### config.mk
export PLATFORM = asap7
export DESIGN_NAME = my_fifo8x16
export DESIGN_NICKNAME = d
export VERILOG_FILES = /design/src/rtl/my_fifo8x16.sv
export SDC_FILE = /design/constraint.sdc
export NUM_CORES = 1
export LEC_CHECK = 0
export ABC_AREA = 1
export ABC_CLOCK_PERIOD_IN_PS = 376
export BUFFER_PORTS_ARGS = -buffer_cell BUFx4_ASAP7_75t_R
export CAP_MARGIN = 10
export CORE_MARGIN = 1
export CORE_UTILIZATION = 60
export CORNER = TC
export DETAILED_ROUTE_END_ITERATION = 6
export PLACE_DENSITY = 0.89
export REMOVE_ABC_BUFFERS = 1
export SETUP_SLACK_MARGIN = 20.0
export SLEW_MARGIN = 20
export SYNTH_ARGS = -nofsm -noshare
export SYNTH_HDL_FRONTEND = slang
export SYNTH_SLANG_ARGS = --single-unit
### constraint.sdc
# times in ps, capacitances in fF
create_clock -name clk -period 376 [get_ports clk]
set_input_delay 112.8 -clock clk [delete_from_list [all_inputs] [get_ports clk]]
set_output_delay 112.8 -clock clk [all_outputs]
set_load 1 [all_outputs]
### src/rtl/my_fifo8x16.sv
// my_fifo8x16: 8-entry x 16-bit synchronous FIFO, valid/ready on both sides, first-word-fall-through read.
// Latency: a word pushed at edge N is on out_data/out_valid after edge N (no in->out bypass).
// Backpressure: in_ready drops only at count==8, out_valid only at count==0; both are decoded from the count register alone.
//
// Ports:
//   clk        single clock, rising-edge
//   rst_n      synchronous active-low reset; clears pointers, count and all storage
//   flush      synchronous clear of pointers/count (storage kept); beats reset-free push/pop
//   in_data    write word,  in_valid / in_ready   producer handshake
//   out_data   word at rd_ptr (combinational), out_valid / out_ready   consumer handshake
//   count      occupancy 0..8

module my_fifo8x16 (
  input  logic        clk,
  input  logic        rst_n,
  input  logic        flush,
  input  logic [15:0] in_data,
  input  logic        in_valid,
  output logic        in_ready,
  output logic [15:0] out_data,
  output logic        out_valid,
  input  logic        out_ready,
  output logic [3:0]  count
);

  logic [2:0]  wr_ptr;
  logic [2:0]  rd_ptr;
  logic [3:0]  occ;
  logic [15:0] storage [8];

  logic push;
  logic pop;

  // Full/empty come only from the occupancy register: wr_ptr == rd_ptr
  // cannot tell full from empty once both pointers have wrapped.
  assign in_ready  = (occ != 4'd8);
  assign out_valid = (occ != 4'd0);
  assign count     = occ;

  assign push = in_valid & in_ready;
  assign pop  = out_valid & out_ready;

  // Pointers and occupancy. Flush discards any handshake in its cycle.
  always_ff @(posedge clk) begin
    if (!rst_n) begin
      wr_ptr <= 3'd0;
      rd_ptr <= 3'd0;
      occ    <= 4'd0;
    end else if (flush) begin
      wr_ptr <= 3'd0;
      rd_ptr <= 3'd0;
      occ    <= 4'd0;
    end else begin
      if (push) wr_ptr <= wr_ptr + 3'd1;  // wraps 7 -> 0 naturally
      if (pop)  rd_ptr <= rd_ptr + 3'd1;
      case ({push, pop})
        2'b10:   occ <= occ + 4'd1;
        2'b01:   occ <= occ - 4'd1;
        default: occ <= occ;
      endcase
    end
  end

  // Storage: cleared by reset so out_data reads 0 afterwards; flush leaves
  // the words in place (they become stale, never valid).
  always_ff @(posedge clk) begin
    if (!rst_n) begin
      for (int i = 0; i < 8; i++) storage[i] <= 16'h0000;
    end else if (!flush && push) begin
      storage[wr_ptr] <= in_data;
    end
  end

  // 8:1 read mux as a three-level 2:1 tree, rd_ptr[0] selecting at the
  // leaves so in0..in7 map to storage[0..7] in pointer order.
  logic [15:0] mux_l1 [4];
  logic [15:0] mux_l2 [2];

  for (genvar g = 0; g < 4; g++) begin : g_mux_l1
    assign mux_l1[g] = rd_ptr[0] ? storage[2*g+1] : storage[2*g];
  end

  for (genvar g = 0; g < 2; g++) begin : g_mux_l2
    assign mux_l2[g] = rd_ptr[1] ? mux_l1[2*g+1] : mux_l1[2*g];
  end

  assign out_data = rd_ptr[2] ? mux_l2[1] : mux_l2[0];

endmodule

### Yosys cells after proc, flatten, opt, wreduce, memory -nomap -nowiden

Memories as Yosys holds them, arrays and structs flattened.
Cells that the tools add are included.
Widths: inputs -> output; s select.

| storage, ports and cells | value |
|---|---|
| flip-flop bits (word level) | 10 |
| latch bits | 0 |
| bits in writable memories | 128 |
| ROM bits | 0 |
| bits of input ports | 21 |
| output and inout bits | 22 |
| logic and storage cells | 35 |
| memories kept | 1 |

Memories:

| name | words | bits a word | read ports | clocked after memory_dff | wr ports | line | text |
|---|---|---|---|---|---|---|---|
| storage | 8 | 16 | 8 | 0 | 8 | 29 | `logic [15:0] storage [8];` |

| cells by class | value |
|---|---|
| add/sub/neg operators | 4 |
| multiply operators | 0 |
| div/mod/pow operators | 0 |
| order comparisons | 0 |
| equality and inequality tests | 3 |
| shifts and indexed selects | 0 |
| multiplexer cells | 15 |
| bitwise gates (word level) | 3 |
| reductions and logical operators | 6 |

Operator list:

| kind | number |
|---|---|
| $mux 16 | 8 |
| $reduce_or 16->1 | 1 |
| $pmux 4 s2 | 1 |
| $add 3x1->3 const B | 2 |
| $mux 1 | 5 |
| $add 4x1->4 const B | 1 |
| $ne 4x4->1 const B | 1 |
| $reduce_bool 4->1 | 1 |
| $sub 4x1->4 const B | 1 |
| $mux 3 | 1 |
| $and 1x1->1 | 2 |
| $eq 2x1->1 const B | 1 |
| $eq 2x2->1 const B | 1 |
| $reduce_bool 2->1 | 1 |
| $reduce_or 2->1 | 1 |
| $logic_and 1x1->1 | 1 |
| $logic_not 1->1 | 1 |
| $not 1->1 | 1 |

### Depth between registers and ports, before layout

Gate-level depths: netlist of run 1.

| logic depth | value |
|---|---|
| depth after elaboration | 8 |
| mapped depth | 10 |
| mapped depth without buffers | 10 |

### Worst setup path before layout of run 1

No wires, ideal clock.

| path | value |
|---|---|
| path kind | input to register |
| from | input in_valid |
| to | register occ[2] (netlist: count[2]) |
| library setup time | 20.5 ps |
| arrival | 318.2 ps |
| data required time | 355.5 ps |
| path slack | 37.2 ps |
| stages on the path | 9 |
| path buffers | 0 |
| path through | INVx1 > AOI21x1 > NOR2x1 > FAx1 > INVx1 > AOI21x1 > NOR2x1 > AND2x2 > NOR2x1 |

| between the ends | value |
|---|---|
| longest elaborated chain between the ends | 3 |
| elaborated cells on any way between the ends | 5 |
| classes of those cells | eq/ne (2); mux (1); bitwise (1); reduce/logical (1) |

Ends and longest elaborated chain:

| item | line | text |
|---|---|---|
| start: declaration | 18 | `input logic in_valid,` |
| $and 1x1->1 (*) | 40 | `assign push = in_valid & in_ready;` |
| $eq 2x1->1 or $eq 2x2->1 (tied branches) | 56 | `case ({push, pop})` |
| $pmux 4 s2 or $reduce_bool 2->1 (tied branches) | - |  |
| end signal: assignment | 57 | `2'b10: occ <= occ + 4'd1;` |
| end signal: assignment | 58 | `2'b01: occ <= occ - 4'd1;` |
| end: declaration | 28 | `logic [3:0] occ;` |

Every way passes the cells marked *; elsewhere a longest branch is shown, timed or not.
A chain may end at the register's enable or synchronous reset.

### Worst setup path in the final report of run 1

| path | value |
|---|---|
| from | register rd_ptr[0] |
| to | output out_data[14] |

| between the ends | value |
|---|---|
| longest elaborated chain between the ends | 3 |
| elaborated cells on any way between the ends | 7 |
| classes of those cells | mux (7) |

Ends and longest elaborated chain:

| item | line | text |
|---|---|---|
| start: declaration | 27 | `logic [2:0] rd_ptr;` |
| start signal: assignment | 55 | `if (pop) rd_ptr <= rd_ptr + 3'd1;` |
| $mux 16 | 80 | `assign mux_l1[g] = rd_ptr[0] ? storage[2*g+1] : storage[2*g];` |
| $mux 16 | 84 | `assign mux_l2[g] = rd_ptr[1] ? mux_l1[2*g+1] : mux_l1[2*g];` |
| $mux 16 (*) | 87 | `assign out_data = rd_ptr[2] ? mux_l2[1] : mux_l2[0];` |
| end: declaration | 20 | `output logic [15:0] out_data,` |

Marks and branches as above.

==> reports/metrics.yaml, run 1 <==
status: "finished, violations left"
violations: "negative setup slack"
synthAdderAreaFrac_pct: 0.194
grt_setup_unrepaired: "yes"
drv_slew: 0
setup_violations: 16
firstDrtPassIters: 4
cpPeakStageDelay_ps: 64
ys_seq_area_share_pct: 38.2
synth-simple-area-share_pct: 24.4
routed_wl_um: 2220
finalWeightedCongestion: 0.588
fillers: 693
post-route-drc-count: 0
critPathLaunchType: "flop"
cts_tree: "built"
core-area_um2: 171
initial_core_util_pct: 61.6
overflow: 0
h-tree-depth: 4
power_mw: 0.984
synth-seq-cells: 138
grt_pass1_wl_um: 3490
worstSetupPathType: "reg -> out"
worstRegToRegCells: 10
dp_hpwl_um: 1430
hold_start: "storage[2][4]"
fin_ws_ps: -49.7
r2r_start: "count[2]"
yosys_most_used_dff: "DFFHQNx1"
layout_common_cells: "DFFHQNx1, OAI21x1, NAND3x1"
drt_iter0_markers: 139
end_kind: "output pin"
cts_hold_buf: 0
port_buffers: 42
avgSynthCellArea_um2: 0.149
grt_pass1_vias: 6600
yosys_warnings: 1
die_w_um: 15.2
synth_xor_area_share_pct: 0.305
netlist_instances: 705
rows: 48
cp_slowest_cell: "DFFHQNx2"
synth_comb_area_leader: "compound AO/OA/AOI/OAI gates"
grt_max_degree: 34
cts_buffers: 17
hold_class: "reg -> reg"
async_flop_share_pct: 0
cap_violations: 0
p_leak_nw: 114
cts_sinks: 138
die_area_um2: 232
fin_skew_ps: 4.70
clkTransAtPathRegs_ps: 14
synth_area_um2: 105
min_path_cells: 1
fin_crit_sh_pct: 113
yosysUniqueCellTypes: 32
ir_drop_mv: 3.53
period_minus_slack_ps: 426
tns_ps: -731
fp.dieH_um: 15.2
track_usage_pct: 12.0
routed-via-count: 6964
tightest_slew_ps: 111
cts.path.max_buffers: 2
power_density_mw_per_mm2: 8420
insertion_delay_ps: 84
fin_nets: 767
final_layout_size_suffix_gt1_share_pct: 24.2
cp_max_fo: 8
pin_count: 43
fmax_mhz: 2350
synth_compound_gate_area_share_pct: 28.1
via_per_inst: 8.17
relSlewSlack_pct: 65.2
antenna_left: 0
hold_viol: 0
crit_start: "rd_ptr[0]"
final_common_cell: "DFFHQNx1"
diodes: 0
wl_per_cell_um: 2.61
required_ps: 263
syn2layout_area_growth_pct: 11.0
cp_cell_sequence: "BUFx6f, BUFx10, OR3x1, OA211x2, AOI22x1, BUFx4f"
clockRootBuffer: "BUFx4"
arrival_ps: 313
## sequential cells by signal, indices dropped and copies added, names as in the netlist
| signal | flops |
|---|---|
| storage | 128 |
| count | 4 |
| rd_ptr | 3 |
| wr_ptr | 3 |
## area by class of cell
| cell class | count | area [um2] | share of cell area, % |
|---|---|---|---|
| sequential | 138 | 40.3 | 34.5 |
| timing repair buffer | 93 | 10.8 | 9.28 |
| multi-input combinational | 452 | 55.9 | 47.8 |
| tap | 96 | 2.80 | 2.40 |
| clock buffer | 26 | 4.68 | 4.01 |
| inverter | 43 | 2.06 | 1.76 |
| clock inverter | 4 | 0.321 | 0.275 |
## path summary, 6_finish.rpt
kind / end / slack, ps
worst min register to register: storage[2][4] / 51
worst max register to register: storage[6][9] / 44
worst min-delay path: storage[2][4] / 51
worst max-delay path: out_data[14] / -50
## synth_stat cells, types with 2 or more instances
cell        n  area [um2]
NOR2x1      8       0.700
BUFx12f     6        1.57
INVx1      39        1.71
BUFx6f      5       0.729
NAND3x1   114        18.3
OA21x2      3       0.306
OAI21x1   124        14.5
AOI21x1     8       0.933
BUFx3      13        1.14
NAND3x2     2       0.583
AO22x1      2       0.262
OAI22x1    16        2.33
AOI22x1    15        2.19
AND3x1      4       0.350
BUFx2      43        3.13
BUFx4f      5       0.583
AO21x1     62        5.42
OA211x2    30        3.50
NOR2x2      6       0.875
DFFHQNx1  138        40.2
AND2x2      5       0.437
OR3x1      35        3.06
XOR2x2      2       0.321
INVx2       2       0.117
NAND2x1    11       0.962
## per-stage QoR
stage                     cells  setup slack (ps)  utilization (%)  area [um2]  hold slack, ps
after CTS                   848             -49.6             68.1         116            50.9
after detailed placement    814              14.3             64.3         110            50.8
after floorplan             633              -293                -        98.1            48.6
after global routing        852             -60.5             68.4         117            51.3
after global placement      814              22.0             64.3         110            49.9
final                       852             -49.7             68.4         117            51.0
## logic make-up (layout without fill, tap and decap cells)
family                     after synthesis  count (layout)
buffers and inverters                  115             166
adders and majority gates                1               1
xor gates and xnor gates                 2               2
and+or+nand+nor                        188             188
DFF                                    138             138
AOI/OAI and AO/OA                      261             261
## worst max-delay path, delay by kind of cell (launching register included)
family	cells	cell delay [ps]
AND/OR/NAND/NOR	1	30
buffers and inverters	3	76
flip-flops	1	64
AO/OA/AOI/OAI	2	55
## metal layers
| metal | vias up | share of wire, % | routed length (um) | global-route usage, % |
|---|---|---|---|---|
| M1 | 2566 | - | - | - |
| M2 | 3856 | 33 | 741 | 26.8 |
| M3 | 491 | 52 | 1160 | 25.4 |
| M4 | 51 | 13 | 290 | 3.81 |
| M5 | 0 | 1.6 | 35 | 2.36 |
| M6 | 0 | 0 | 0 | 0 |
| M7 | - | 0 | 0 | 0 |
## repair_timing
item	CTS	global route
gates cloned	3	1
pin swaps	1	3
endpoints found under the setup margin	16	17
resized for setup	39	4
setup buffers	1	3
## where the power goes
part | switching [mW] | internal, mW | leakage (nW)
sequential | 0.00455 | 0.444 | 30.4
combinational | 0.0679 | 0.0453 | 76.2
clock | 0.168 | 0.254 | 7.16
total | 0.240 | 0.744 | 114
No activity file was read; power rests on OpenSTA's default activity.
==> run 2: changes to the inputs <==
--- a/config.mk
+++ b/config.mk
@@ -22 +22,2 @@
 export SYNTH_SLANG_ARGS = --single-unit
+export TNS_END_PERCENT = 1
==> constraint.sdc (replaced) <==
# times in ps, capacitances in fF
create_clock -name clk -period 376 [get_ports clk]
set_input_delay 37.6 -clock clk [delete_from_list [all_inputs] [get_ports clk]]
set_output_delay 37.6 -clock clk [all_outputs]
set_load 1 [all_outputs]
==> run 2 against run 1 <==
The run now ends clean; die area is the same; maximum frequency increased by 19%; critical path depth up 1; critical endpoint is now out_data[3]; largest cell class unchanged; largest power group is now the clock network.
==> reports/metrics.yaml, run 2 (same netlist as run 1, synthesis figures left out) <==
wirelength_m2_um: 734
post-route-drc-count: 0
setup_violations: 0
critPathLaunchType: "flop"
overflow: 0
period_minus_slack_ps: 357
via_per_inst: 8.28
fin_skew_ps: 5.73
wl_per_cell_um: 2.60
clkTransAtPathRegs_ps: 17
top_register: "storage"
arrival_ps: 320
tightest_slew_ps: 223
hold_viol: 0
cts_sinks: 138
pin_count: 43
core-area_um2: 171
cp_cell_sequence: "BUFx3, NOR2x2, INVx4, BUFx12f, OA211x2, AOI22x1, BUFx4f"
status: "finished, final reports clean"
relSlewSlack_pct: 30.4
die_w_um: 15.2
layout_common_cells: "DFFHQNx1, OAI21x1, NAND3x1"
final_layout_size_suffix_gt1_share_pct: 24.7
cp_max_fo: 8
h-tree-depth: 4
cpPeakStageDelay_ps: 76
worstSetupPathType: "reg -> out"
ir_drop_mv: 3.72
clockRootBuffer: "BUFx4"
hold_class: "in -> reg"
antenna_left: 0
syn2layout_area_growth_pct: 11.8
grt_pass1_wl_um: 3360
finalWeightedCongestion: 0.564
cap_violations: 0
end_kind: "output pin"
rows: 48
required_ps: 338
cts.path.max_buffers: 2
grt_pass1_vias: 6659
fmax_mhz: 2800
routed_wl_um: 2230
cts_buffers: 17
diodes: 0
wl_m3_um: 1170
initial_core_util_pct: 61.6
insertion_delay_ps: 84
drv_slew: 0
fin_crit_sh_pct: 95.0
fin_ws_ps: 18.8
track_usage_pct: 11.5
grt_setup_unrepaired: "yes"
drt_iter0_markers: 141
cp_slowest_cell: "DFFHQNx2"
dp_hpwl_um: 1320
cts_tree: "built"
tns_ps: 0
wl_m4_um: 288
die_area_um2: 232
port_buffers: 42
fin_nets: 770
final_common_cell: "DFFHQNx1"
dp_worst_setup_slack_ps: 51.4
power_density_mw_per_mm2: 8780
largest_reg_flops: 128
grt_max_degree: 46
p_leak_nw: 115
fp.dieH_um: 15.2
firstDrtPassIters: 4
routed-via-count: 7093
## run 2: critical path: cells and delay by family, from the launching register on
family | cells | cell delay, ps
buffers and inverters | 4 | 87
AND/OR/NAND/NOR | 1 | 16
flip-flops | 1 | 76
AO/OA/AOI/OAI | 2 | 54
## run 2: path summary, 6_finish.rpt
check	startpoint	end	slack [ps]	cells past startpoint
hold / removal	in_valid	wr_ptr[0]	4	4
setup reg to reg	count[2]	storage[7][3]	37	8
hold reg to reg	storage[3][14]	storage[3][14]	50	1
setup / recovery	rd_ptr[1]	out_data[3]	19	7
## run 2: metrics by stage
step                      cell area (um2)  util, %  hold WS [ps]  std cells  total power [mW]
after floorplan                      98.1        -          42.2        633             0.524
after global placement                108     63.0          50.0        796             0.563
after detailed placement              108     63.0          50.4        796             0.565
after CTS                             115     67.4          5.02        846              1.03
after global routing                  118     68.9          3.24        857              1.05
final                                 118     68.9          4.49        857              1.03
## run 2: cell type report
cell class,instances,area (um2)
inverters,43,2.13
repair buffers,96,10.8
fillers,736,53.2
clock buffers,26,5.23
multi-input cells,452,55.9
well taps,96,2.80
flip-flops and latches,138,40.3
clock inverters,6,0.510
## run 2: timing repair
item                                   in CTS  in global routing
setup buffers                               2                  6
hold buffers                               16                  0
pin swaps                                   0                 17
setup endpoints to repair                  16                 16
gates cloned                                0                  5
resized for setup                          17                 47
endpoints found under the hold margin      77                  0
## run 2: power breakdown
part	internal [mW]	switching [mW]	leakage, nW
clock network	0.294	0.180	8.38
logic	0.0431	0.0667	76.3
registers	0.444	0.00495	30.4
## run 2: metal layers
metal	vias up	global-route usage, %
M5	2	2.02
M4	43	3.14
M1	2574	-
M3	534	24.9
M2	3940	25.3
M7	-	0
M6	0	0
==> run 3: changes to the inputs <==
- ABC_AREA: 1 -> 0
- PLACE_DENSITY: 0.89 -> 0.9
==> run 3 against run 2 <==
Register-to-register slack better by 11 ps; setup slack lost 11 ps; clock skew grew 1.2 ps; die area down 5.8%; via count increased by 7.1%; count of clock-buffer cells in the layout up 3; maximum frequency down 3.0%; critical path depth is the same; wire length decreased by 0.22%; first-iteration DRC count grew to 2.6 times the previous value; hold slack worse by 0.41 ps; clock power down 2%.
==> reports/metrics.yaml, run 3 <==
yosys-top-cells-area: "DFFHQNx1, AND3x1, AO21x1"
largest_reg_flops: 128
worstSetupPathType: "reg -> out"
synth_area_um2: 98.2
whs_ps: 4.08
clkTransAtPathRegs_ps: 14
required_ps: 338
drv_slew: 0
wl_per_cell_um: 2.28
dp_worst_setup_slack_ps: 61.4
overflow: 0
async_flop_share_pct: 0
initial_core_util_pct: 60.7
hold_viol: 0
fin_ws_ps: 7.92
ir_drop_mv: 3.11
die_w_um: 14.8
synth-seq-cells: 138
yosysMostFrequentCell: "INVx1"
drt_iter0_markers: 373
fin_area_um2: 113
firstDrtPassIters: 4
insertion_delay_ps: 86
cp_max_fo: 5
fin_skew_ps: 6.91
cap_violations: 0
setup_violations: 0
grt_pass1_vias: 6801
routed-via-count: 7598
diodes: 0
p_leak_nw: 128
cts_sinks: 138
arrival_ps: 330
intPower_mw: 0.791
final_common_cell: "INVx1"
dp.cells: 916
end_kind: "output pin"
layout_common_cells: "INVx1, DFFHQNx1, AND3x1"
p_comb_share_pct: 9.2
syn2layout_area_growth_pct: 15.4
ys_seq_area_share_pct: 41.0
critPathLaunchType: "flop"
status: "finished, final reports clean"
routed_wl_um: 2230
core-area_um2: 162
grt_pass1_wl_um: 3370
yosys.area.top_type_share_pct: 41.0
yosys-top-cells-count: "INVx1, DFFHQNx1, AND3x1"
final_layout_size_suffix_gt1_share_pct: 31.1
tightest_slew_ps: 241
hold_class: "in -> reg"
yosys_warnings: 1
cts_buffers: 17
worstRegToRegCells: 5
yosysUniqueCellTypes: 28
swShare_pct: 21.5
track_usage_pct: 12.4
power_frac_clock_pct: 46.2
cts_tree: "built"
p_switching_mw: 0.217
relSlewSlack_pct: 24.8
h-tree-depth: 4
clockRootBuffer: "BUFx4"
antenna_left: 0
period_minus_slack_ps: 368
die_area_um2: 219
fin_crit_sh_pct: 97.9
fin_util_pct: 70.1
placed_cell_area_um2: 101
fmax_mhz: 2720
fp.dieH_um: 14.8
port_buffers: 42
grt_max_degree: 128
final_cells: 977
power_density_mw_per_mm2: 8900
min_path_cells: 3
pin_count: 43
netlist_instances: 830
post-route-drc-count: 0
yosys_most_used_dff: "DFFHQNx1"
cts.path.max_buffers: 2
grt_setup_unrepaired: "yes"
dp_hpwl_um: 1170
via_per_inst: 7.78
fillers: 757
p_seq_share_pct: 44.5
avgSynthCellArea_um2: 0.118
netlist.top_cell.by_area: "DFFHQNx1"
rows: 47
finalWeightedCongestion: 0.537
fin_nets: 893
top_register: "storage"
==> run 3: cell count changes in the layout (fill, tap and decap cells not counted), moves of 14 or more <==
cell	before	now
AND3x1	4	133
OAI21x1	124	4
NAND3x1	114	0
INVx1	36	141
AO21x2	0	50
AO21x1	62	110
NAND2x1	11	34
NAND2x2	1	20
OA211x2	30	49
BUFx3	20	4
OAI22x1	16	0
AOI22x1	15	0
OR3x1	35	20
OA21x2	3	17
==> run 3: worst max-delay path: stages (launching register included) <==
cell,delay (ps)
DFFHQNx2,74
BUFx12f,28
BUFx12f,22
NAND2x2,8
OA211x2,37
OR3x1,34
OA21x2,23
BUFx6f,17
==> run 3: metal layers <==
metal | vias to the layer above | routed length [um] | track usage (%)
M4 | 78 | 314 | 2.84
M1 | 2856 | - | -
M5 | 0 | 65 | 3.34
M6 | 0 | 0 | 0
M2 | 3988 | 737 | 28.6
M3 | 676 | 1110 | 25.5
M7 | - | 0 | 0
==> run 3: kinds of logic after synthesis <==
group,after synthesis,synth area share [%]
compound gates,232,23.3
xor+xnor,6,0.980
fa+ha+maj,1,0.208
buf+inv,202,11.4
flops,138,41.0
simple gates,251,23.1
==> run 3: path summary, 6_finish.rpt <==
check                      from        endpoint  slack (ps)
setup / recovery      rd_ptr[0]     out_data[1]           8
hold / removal            rst_n  storage[6][15]           4
setup reg to reg       count[2]   storage[3][7]          47
hold reg to reg   storage[7][0]   storage[7][0]          76
==> run 3: cell type report <==
cell class	count	area, um2	area share [%]
timing repair buffer	81	10.2	9.02
clock buffer	29	5.48	4.84
multi-input combinational	490	47.9	42.3
sequential	138	40.3	35.5
inverter	143	6.55	5.78
tap	94	2.74	2.42
clock inverter	2	0.146	0.129
==> run 3: through the flow <==
| stage | power, mW | setup TNS, ps |
|---|---|---|
| after CTS | 0.999 | 0 |
| after global placement | 0.535 | 0 |
| after global routing | 1.03 | 0 |
| final | 1.01 | 0 |
| after detailed placement | 0.536 | 0 |
| after floorplan | 0.505 | -3200 |
==> run 3: power groups by stage <==
| stage | registers (mW) | logic [mW] | clock network (mW) |
|---|---|---|---|
| 5_1_grt | 0.449 | 0.0968 | 0.479 |
| 2_1_floorplan | 0.464 | 0.0414 | 0 |
| 4_1_cts | 0.449 | 0.0857 | 0.465 |
| 3_5_place_dp | 0.461 | 0.0747 | 0 |
| 3_3_place_gp | 0.461 | 0.0743 | 0 |
| 6_report | 0.449 | 0.0933 | 0.466 |
==> run 3: timing repair <==
action / CTS / global route
resized for setup: 47 / 47
hold endpoints to repair: 128 / 4
setup buffers: 3 / 0
pin swaps: 7 / 37
hold buffers: 16 / 2
gates cloned: 6 / 3
endpoints found under the setup margin: 16 / 16
